$ cat src/rtl/serial_subtractor_pkg.sv
// Package for the bit-serial subtractor slice.
// Holds the controller state encoding and the helper that sizes the
// bit-index counter from the operand width.
package serial_sub_pkg;

  typedef enum logic [1:0] {
    IDLE  = 2'd0,
    SHIFT = 2'd1,
    DONE  = 2'd2
  } state_t;

  // Width of the bit-index counter. A 1-bit operand would give $clog2 = 0,
  // so clamp to at least one bit to keep the port legal.
  function automatic int idx_w(input int width);
    return (width > 1) ? $clog2(width) : 1;
  endfunction

endpackage

$ cat src/rtl/serial_subtractor_if.sv
// Interface bundling the start/busy/done handshake, the operands, the
// results and the display taps of serial_subtractor.
//
// Handshake: the controller raises start with a/b valid; the subtractor
// accepts it only in IDLE, and a and b are latched on that same edge. busy
// is high while bits are being resolved. done is a single-cycle pulse
// during which diff/borrow_out are valid. They stay valid until the next
// accepted start. A start seen while busy or done is dropped, not queued.
//
// Modports:
//   master : game controller (drives start/a/b, observes everything else)
//   slave  : serial_subtractor
interface serial_subtractor_if #(
  parameter int WIDTH = 8
);
  import serial_sub_pkg::*;

  localparam int IDX_W = idx_w(WIDTH);

  logic             start;
  logic [WIDTH-1:0] a;
  logic [WIDTH-1:0] b;
  logic             busy;
  logic             done;
  logic [WIDTH-1:0] diff;
  logic             borrow_out;
  logic [IDX_W-1:0] bit_idx;
  logic             cur_borrow;
  state_t           state;      // controller state, exposed for debug

  modport master (
    output start, a, b,
    input  busy, done, diff, borrow_out, bit_idx, cur_borrow, state
  );

  modport slave (
    input  start, a, b,
    output busy, done, diff, borrow_out, bit_idx, cur_borrow, state
  );

endinterface

$ cat src/rtl/serial_subtractor_full_subtractor.sv
// One-bit full-subtractor cell (a - b - bin), the subtract-direction twin
// of the full-adder teaching cell.
// Ports: a, b, bin (borrow in) -> d (difference bit), bout (borrow out).
module full_subtractor (
  input  logic a,
  input  logic b,
  input  logic bin,
  output logic d,
  output logic bout
);

  assign d    = a ^ b ^ bin;
  // Borrow when b exceeds a outright, or when they tie and a borrow came in.
  assign bout = (~a & b) | (~(a ^ b) & bin);

endmodule

$ cat src/rtl/serial_subtractor.sv
// Bit-serial WIDTH-bit subtractor: diff = a - b (mod 2^WIDTH), LSB first,
// one bit per clock through a single full_subtractor cell.
// Ports:
//   clk  - rising-edge clock
//   rst  - synchronous active-high reset
//   bus  - serial_subtractor_if slave: start/a/b in; busy, done, diff,
//          borrow_out, bit_idx, cur_borrow (borrow into bit_idx) and the
//          controller state out. All outputs are registered.
module serial_subtractor
  import serial_sub_pkg::*;
#(
  parameter int WIDTH = 8
) (
  input  logic                clk,
  input  logic                rst,
  serial_subtractor_if.slave  bus
);

  localparam int IDX_W = idx_w(WIDTH);
  localparam logic [IDX_W-1:0] LAST_IDX = IDX_W'(WIDTH - 1);

  state_t           state_q,      state_n;
  logic [WIDTH-1:0] a_q,          a_n;
  logic [WIDTH-1:0] b_q,          b_n;
  logic [WIDTH-1:0] diff_q,       diff_n;
  logic             borrow_q,     borrow_n;
  logic             borrow_out_q, borrow_out_n;
  logic [IDX_W-1:0] idx_q,        idx_n;
  logic             busy_q,       busy_n;
  logic             done_q,       done_n;

  logic cell_d;
  logic cell_bout;

  full_subtractor u_cell (
    .a    (a_q[idx_q]),
    .b    (b_q[idx_q]),
    .bin  (borrow_q),
    .d    (cell_d),
    .bout (cell_bout)
  );

  always_comb begin
    state_n      = state_q;
    a_n          = a_q;
    b_n          = b_q;
    diff_n       = diff_q;
    borrow_n     = borrow_q;
    borrow_out_n = borrow_out_q;
    idx_n        = idx_q;
    busy_n       = 1'b0;
    done_n       = 1'b0;

    unique case (state_q)
      IDLE: begin
        if (bus.start) begin
          state_n  = SHIFT;
          a_n      = bus.a;
          b_n      = bus.b;
          diff_n   = '0;
          borrow_n = 1'b0;
          idx_n    = '0;
          busy_n   = 1'b1;
        end
      end
      SHIFT: begin
        diff_n[idx_q] = cell_d;
        borrow_n      = cell_bout;
        if (idx_q == LAST_IDX) begin
          state_n      = DONE;
          borrow_out_n = cell_bout;
          idx_n        = '0;
          done_n       = 1'b1;
        end else begin
          idx_n  = idx_q + IDX_W'(1);
          busy_n = 1'b1;
        end
      end
      DONE: begin
        state_n = IDLE;
      end
      default: begin
        state_n = IDLE;
      end
    endcase
  end

  always_ff @(posedge clk) begin
    if (rst) begin
      state_q      <= IDLE;
      a_q          <= '0;
      b_q          <= '0;
      diff_q       <= '0;
      borrow_q     <= 1'b0;
      borrow_out_q <= 1'b0;
      idx_q        <= '0;
      busy_q       <= 1'b0;
      done_q       <= 1'b0;
    end else begin
      state_q      <= state_n;
      a_q          <= a_n;
      b_q          <= b_n;
      diff_q       <= diff_n;
      borrow_q     <= borrow_n;
      borrow_out_q <= borrow_out_n;
      idx_q        <= idx_n;
      busy_q       <= busy_n;
      done_q       <= done_n;
    end
  end

  assign bus.busy       = busy_q;
  assign bus.done       = done_q;
  assign bus.diff       = diff_q;
  assign bus.borrow_out = borrow_out_q;
  assign bus.bit_idx    = idx_q;
  assign bus.cur_borrow = borrow_q;
  assign bus.state      = state_q;

endmodule

$ cat src/flat_wrapper.sv
// flat-port wrapper written by rule: the top's interface ports become plain ports
module serial_subtractor_flat import serial_sub_pkg::*;
#(
  parameter int WIDTH = 8
)
  (clk, rst, bus_start, bus_a, bus_b, bus_busy, bus_done, bus_diff, bus_borrow_out, bus_bit_idx, bus_cur_borrow, bus_state);
  serial_subtractor_if #(.WIDTH(WIDTH)) bus_i ();
  input  logic clk;
  input  logic rst;
  input wire logic [$bits(bus_i.start)-1:0] bus_start;
  input wire logic [$bits(bus_i.a)-1:0] bus_a;
  input wire logic [$bits(bus_i.b)-1:0] bus_b;
  output wire logic [$bits(bus_i.busy)-1:0] bus_busy;
  output wire logic [$bits(bus_i.done)-1:0] bus_done;
  output wire logic [$bits(bus_i.diff)-1:0] bus_diff;
  output wire logic [$bits(bus_i.borrow_out)-1:0] bus_borrow_out;
  output wire logic [$bits(bus_i.bit_idx)-1:0] bus_bit_idx;
  output wire logic [$bits(bus_i.cur_borrow)-1:0] bus_cur_borrow;
  output wire logic [$bits(bus_i.state)-1:0] bus_state;
  assign bus_i.start = bus_start;
  assign bus_i.a = bus_a;
  assign bus_i.b = bus_b;
  assign bus_busy = bus_i.busy;
  assign bus_done = bus_i.done;
  assign bus_diff = bus_i.diff;
  assign bus_borrow_out = bus_i.borrow_out;
  assign bus_bit_idx = bus_i.bit_idx;
  assign bus_cur_borrow = bus_i.cur_borrow;
  assign bus_state = bus_i.state;
  serial_subtractor #(.WIDTH(WIDTH)) u_core (.clk(clk), .rst(rst), .bus(bus_i));
endmodule
$ cat config.mk
export PLATFORM = asap7
export DESIGN_NAME = serial_subtractor_flat
export DESIGN_NICKNAME = d
export VERILOG_FILES = /design/src/rtl/serial_subtractor_pkg.sv /design/src/rtl/serial_subtractor_if.sv /design/src/rtl/serial_subtractor_full_subtractor.sv /design/src/rtl/serial_subtractor.sv /design/src/flat_wrapper.sv
export SDC_FILE = /design/constraint.sdc
export NUM_CORES = 1
export LEC_CHECK = 0
export ABC_AREA = 0
export BUFFER_PORTS_ARGS = -buffer_cell BUFx2_ASAP7_75t_R
export CORE_MARGIN = 2.5
export CORE_UTILIZATION = 45
export CORNER = TC
export CTS_CLUSTER_SIZE = 8
export DETAILED_ROUTE_END_ITERATION = 10
export GPL_TIMING_DRIVEN = 0
export PLACE_DENSITY = 0.79
export SLEW_MARGIN = 25
export SYNTH_ARGS = -nofsm -noshare
export SYNTH_HDL_FRONTEND = slang
export SYNTH_SLANG_ARGS = --single-unit
$ cat constraint.sdc
# times in ps, capacitances in fF
create_clock -name clk -period 450 [get_ports clk]
set_input_delay 90 -clock clk [delete_from_list [all_inputs] [get_ports clk]]
set_output_delay 90 -clock clk [all_outputs]
set_load 2 [all_outputs]
==> results.yml, run 1 <==
run_status:
  status: "complete, no violations"
route:
  drc_errors: 0
  routed_wl_um: 479
  wl_m4_um: 52
  highest_layer: "M5"
  drt-initial-drc-count: 32
  drtAntennaViolNets: 0
  vias_per_cell: 6.30
  wl_m3_um: 212
  post_drt_wl_per_cell_um: 1.77
  vias: 1702
  wl_m2_um: 196
  drt_pass1_iterations: 2
worst_setup_path:
  reg2reg_from: "u_core.bus.bit_idx[1]$_SDFFE_PP0P_"
  reg2regPathDepth: 8
  end_kind: "flop"
  worstPathMaxFanout: 10
  path_class: "reg -> reg"
  reg2reg_to: "u_core.bus.diff[4]$_SDFFE_PP0P_"
  startpoint_type: "flop"
  required_ps: 501
  ff2ff_setup_slack_ps: 20
  arrival_ps: 480
timing:
  period_share_pct: 95.5
  drv_slew: 0
  setup_viol: 0
  relSlewSlack_pct: 47.5
  finalHoldViolations: 0
  max_freq_mhz: 2330
  min_period_ps: 430
  finalClockSkew_ps: 4.66
  hold_ws_ps: 58.2
  rsz0062_at_grt: "no"
  worst_slew_pin_slew_ps: 168
  tns_ps: 0
job:
  maxCapViolCount: 0
finish:
  stdcell_area_um2: 27.3
  antenna_cells: 0
  layout-drive-gt1-share_pct: 44.1
  layout.cells.non_filler: 270
  syn2layout_area_growth_pct: 20.1
  layout.nets: 239
  final_util_pct: 57.6
synth:
  ys_ff_latch: 33
  synthCells: 178
  synthDistinctLibCells: 24
  ys_seq_area_share_pct: 42.4
  ys.warnings.count: 1
  synth_nets: 198
  avgSynthCellArea_um2: 0.128
  syn_area_um2: 22.7
worst_hold_path:
  hold_end: "u_core.bus.bit_idx[0]$_SDFFE_PP0P_"
  min_from: "rst"
  hp-class: "in -> reg"
  holdPathStages: 2
grt:
  grt_pass1_vias: 1556
  grt_max_degree: 11
  grt_pass1_wl_um: 734
  track_usage_pct: 3.86
  grt_overflow: 0
pwr:
  vdd_drop_max_uv: 1190
  power_density_nw_per_um2: 6440
  clkPwrFrac_pct: 27.1
  p_leak_nw: 23.5
  intPower_w: 0.000127
  combPwrFrac_pct: 19.2
  swShare_pct: 27.7
  power_frac_seq_pct: 53.8
  switchingPower_w: 0.0000487
clock_tree:
  post_cts.repair.setup_buffers: 0
  clockBufferDepth: 2
  clock_latency_ps: 51
  post_cts_resized: 0
  hold_buffers: 0
  cts_tree: "done"
  cts-root-buf: "BUFx2"
  cts_sinks: 33
  ctsHtreeMaxLevel: 2
  cts_buffers: 5
  cts.reportedPaths.clkPinSlew_ps: 32
floorplanning:
  die_w_um: 12.1
  pin_count: 36
  fp-row-count: 25
  core_um2: 47.4
  die-height_um: 12.1
  die_area_um2: 147
  start_util_pct: 47.9
placement:
  hpwl_um: 368
  dpl_cell_area_um2: 26.7
  place_congestion: 0.509
  io_buffers: 34
  dp_cells: 262
## cell usage after synthesis
cell type / n / share of area (%)
AND2x2: 5 / 1.9
AND3x1: 10 / 3.9
AND4x1: 2 / 0.90
AO21x1: 6 / 2.3
AO32x1: 6 / 3.1
BUFx2: 10 / 3.2
BUFx3: 1 / 0.39
BUFx6f: 2 / 1.3
DFFHQNx1: 33 / 42
FAx1: 1 / 0.90
INVx1: 20 / 3.9
INVx2: 3 / 0.77
INVx4: 1 / 0.39
NAND2x1: 24 / 9.2
NAND3x1: 1 / 0.71
NOR2x1: 5 / 1.9
NOR2x2: 1 / 0.64
OA211x2: 24 / 12
OA21x2: 6 / 2.7
OA22x2: 1 / 0.64
OR3x1: 10 / 3.9
OR3x2: 1 / 0.45
OR4x1: 4 / 1.8
OR5x1: 1 / 0.51
## cells by family (layout without fill, tap and decap cells)
kind of cell    after synthesis  after routing  share of synthesized area (%)
flops                        33             33                           42.4
simple gates                 64             64                           25.8
compound gates               43             43                           21.1
fa+ha+maj                     1              1                          0.899
buf+inv                      37             79                           9.88
## power by group through the flow
stage	Sequential, W	Clock (W)	Combinational (W)
after global placement	0.0000981	0	0.0000335
after global routing	0.0000947	0.0000496	0.0000352
final	0.0000944	0.0000475	0.0000336
after CTS	0.0000944	0.0000480	0.0000338
after detailed placement	0.0000981	0	0.0000337
after floorplan	0.0000979	0	0.0000269
## layer usage
| layer | track usage (%) | vias to the layer above |
|---|---|---|
| M4 | 2.02 | 21 |
| M6 | 0 | 0 |
| M5 | 1.40 | 0 |
| M3 | 7.09 | 108 |
| M1 | - | 693 |
| M2 | 8.36 | 880 |
| M7 | 0 | - |
## worst max path at each step
| stage | from | cells past startpoint | to | slack [ps] |
|---|---|---|---|---|
| after global routing | u_core.bus.bit_idx[1]$_SDFFE_PP0P_ | 8 | u_core.bus.diff[4]$_SDFFE_PP0P_ | 9 |
| after CTS | u_core.bus.bit_idx[1]$_SDFFE_PP0P_ | 8 | u_core.bus.diff[4]$_SDFFE_PP0P_ | 22 |
| after floorplan | u_core.bus.bit_idx[1]$_SDFFE_PP0P_ | 8 | u_core.bus.diff[2]$_SDFFE_PP0P_ | 67 |
| after detailed placement | u_core.bus.bit_idx[1]$_SDFFE_PP0P_ | 8 | u_core.bus.diff[3]$_SDFFE_PP0P_ | 27 |
| final | u_core.bus.bit_idx[1]$_SDFFE_PP0P_ | 8 | u_core.bus.diff[4]$_SDFFE_PP0P_ | 20 |
| after global placement | u_core.bus.bit_idx[1]$_SDFFE_PP0P_ | 8 | u_core.bus.diff[4]$_SDFFE_PP0P_ | 24 |
## final cells by class
class / count / area [um^2]
timing repair buffer: 34 / 2.48
clock buffer: 7 / 0.554
clock inverter: 1 / 0.0729
buffer: 13 / 1.11
tap: 50 / 1.46
fill: 280 / 20.1
inverter: 24 / 1.14
multi-input combinational: 108 / 10.8
sequential: 33 / 9.62
## critical path: stages, from the launching register on
cell and delay, ps:
DFFHQNx1 58, BUFx2 37, BUFx2 40, OA211x2 37, OR3x1 31, NAND2x1 18, FAx1 129, OR4x1 58
AND3x1 19
## cells in the final DEF (no fill, tap or decap), types with 2 or more instances in the layout
master	n
BUFx2	50
DFFHQNx1	33
NAND2x1	24
OA211x2	24
INVx1	20
OR3x1	10
AND3x1	10
AO21x1	6
OA21x2	6
AO32x1	6
AND2x2	5
NOR2x1	5
OR4x1	4
INVx2	3
BUFx6f	2
AND4x1	2
## state kept, by name, indices dropped and copies added (netlist names)
name                   flops
u_core.a_q                 8
u_core.b_q                 8
u_core.bus.bit_idx         3
u_core.bus.borrow_out      1
u_core.bus.busy            1
u_core.bus.cur_borrow      1
u_core.bus.diff            8
u_core.bus.done            1
u_core.bus.state           2
## through the flow
step / power, W / setup WS (ps)
2_1_floorplan: 0.000125 / 66.9
3_3_place_gp: 0.000132 / 24.2
3_5_place_dp: 0.000132 / 26.9
4_1_cts: 0.000176 / 21.6
5_1_grt: 0.000180 / 8.64
6_report: 0.000176 / 20.4
(Power assumes the default switching activity.)
==> run 2, diff against run 1 <==
--- a/config.mk
+++ b/config.mk
@@ -6,14 +6,14 @@
 export NUM_CORES = 1
 export LEC_CHECK = 0
 export ABC_AREA = 0
-export BUFFER_PORTS_ARGS = -buffer_cell BUFx2_ASAP7_75t_R
 export CORE_MARGIN = 2.5
 export CORE_UTILIZATION = 45
 export CORNER = TC
 export CTS_CLUSTER_SIZE = 8
 export DETAILED_ROUTE_END_ITERATION = 10
+export DONT_BUFFER_PORTS = 1
 export GPL_TIMING_DRIVEN = 0
-export PLACE_DENSITY = 0.79
+export PLACE_DENSITY = 0.72
 export SLEW_MARGIN = 25
 export SYNTH_ARGS = -nofsm -noshare
 export SYNTH_HDL_FRONTEND = slang
==> run 2 against run 1 <==
Die area unchanged. Combinational power is 11% lower. Flip-flop and latch count unchanged. First-iteration DRC count increased by 63%. Hold slack worse by 7.1 ps. Global-route usage grew 0.12 points. Register-to-register slack hardly changed. Via count decreased by 6.3%. Final area fell by 9.4%. Largest cell class unchanged. Largest power group unchanged. Highest routed layer unchanged.
==> results.yml, run 2 (synthesized netlist as in run 1, its figures left out) <==
timing:
  max_freq_mhz: 2320
  hold_ws_ps: 51.1
  finalClockSkew_ps: 4.03
  worst_slew_pin_slew_ps: 166
  setup_slack_ps: 19.5
  min_period_ps: 430
  tns_ps: 0
  setup_viol: 0
  relSlewSlack_pct: 48.3
  rsz0062_at_grt: "no"
  period_share_pct: 95.7
  finalHoldViolations: 0
  drv_slew: 0
finish:
  syn2layout_area_growth_pct: 8.86
  layout-drive-gt1-share_pct: 33.5
  nFillCells: 257
  final_common_cell: "DFFHQNx1"
  antenna_cells: 0
  ff_latch_area_um2: 9.62
  layout.cells.non_filler: 235
  layout_common_cells: "33 x DFFHQNx1, 24 x NAND2x1, 24 x OA211x2"
  multiInputGateArea_um2: 10.8
  layout.nets: 205
pwr:
  p_leak_nw: 20.2
  vdd_drop_max_uv: 1350
  power_density_nw_per_um2: 6840
clock_tree:
  clockBufferDepth: 2
  cts.reportedPaths.clkPinSlew_ps: 29
  cts_tree: "done"
  ctsHtreeMaxLevel: 2
  clock_latency_ps: 50
  cts_sinks: 33
  cts-root-buf: "BUFx2"
  post_cts_resized: 0
  post_cts.repair.setup_buffers: 0
  hold_buffers: 0
  cts_buffers: 5
placement:
  place_congestion: 0.521
  io_buffers: 0
  dp_cells: 228
  pre_cts_slack_ps: 21.3
  hpwl_um: 376
worst_setup_path:
  end_kind: "flop"
  worstPathMaxFanout: 10
  startpoint_type: "flop"
  path_class: "reg -> reg"
  arrival_ps: 479
  required_ps: 499
floorplanning:
  core_um2: 47.4
  start_util_pct: 47.9
  die_w_um: 12.1
  die-height_um: 12.1
  fp-row-count: 25
  pin_count: 36
  die_area_um2: 147
route:
  vias_per_cell: 6.79
  drc_errors: 0
  vias: 1595
  routed_wl_um: 475
  drtAntennaViolNets: 0
  drt_pass1_iterations: 4
  drt-initial-drc-count: 52
  post_drt_wl_per_cell_um: 2.02
job:
  maxCapViolCount: 0
grt:
  track_usage_pct: 3.99
  grt_pass1_wl_um: 746
  grt_max_degree: 11
  grt_overflow: 0
  grt_pass1_vias: 1499
worst_hold_path:
  hp-class: "in -> reg"
run_status:
  status: "complete, no violations"
[run 2: changes by cell type in the layout (fill, tap and decap cells not counted), sizes merged]
| cell | delta |
|---|---|
| INV | -1 |
| BUF | -34 |
[run 2: per-layer routing]
metal | up-vias | global-route usage (%) | routed length (um)
M5 | 0 | 1.67 | 27
M1 | 624 | - | -
M7 | - | 0 | 0
M2 | 836 | 6.99 | 148
M6 | 0 | 0 | 0
M4 | 26 | 3.52 | 80
M3 | 109 | 7.48 | 218
[run 2: worst max-delay path, stage by stage, from the launching register on]
cell and delay (ps):
DFFHQNx1 58, BUFx2 38, BUFx2 39, OA211x2 37
OR3x1 31, NAND2x1 17, FAx1 128, OR4x1 58
AND3x1 19
[run 2: layout make-up]
cell class                 count  share of cell area [%]
inverter                      24                    4.60
tap                           50                    5.90
buffer                        13                    4.48
sequential                    33                    38.9
multi-input combinational    108                    43.9
clock buffer                   7                    2.24
[run 2: worst paths after layout]
path	start	endpoint	slack [ps]	cells past startpoint
worst max-delay path	u_core.bus.bit_idx[1]$_SDFFE_PP0P_	u_core.bus.diff[4]$_SDFFE_PP0P_	20	8
worst min register to register	u_core.bus.cur_borrow$_SDFFE_PP0P_	u_core.bus.cur_borrow$_SDFFE_PP0P_	70	2
worst max register to register	u_core.bus.bit_idx[1]$_SDFFE_PP0P_	u_core.bus.diff[4]$_SDFFE_PP0P_	20	8
worst min-delay path	bus_a[2]	u_core.a_q[2]$_SDFFE_PP0P_	51	1
[run 2: stage by stage]
| stage | util, % | cell area [um^2] | total power (W) |
|---|---|---|---|
| global route | 52.2 | 24.7 | 0.000173 |
| floorplan | - | 22.7 | 0.000125 |
| finish | 52.2 | 24.7 | 0.000169 |
| CTS | 52.2 | 24.7 | 0.000169 |
| global placement | 51.0 | 24.2 | 0.000128 |
| detailed placement | 51.0 | 24.2 | 0.000128 |
[run 2: report_power, final]
| part | switching, W | leakage (nW) | internal [W] |
|---|---|---|---|
| sequential | 0.00000292 | 7.38 | 0.0000915 |
| clock | 0.0000271 | 0.546 | 0.0000175 |
| combinational | 0.0000158 | 12.3 | 0.0000142 |
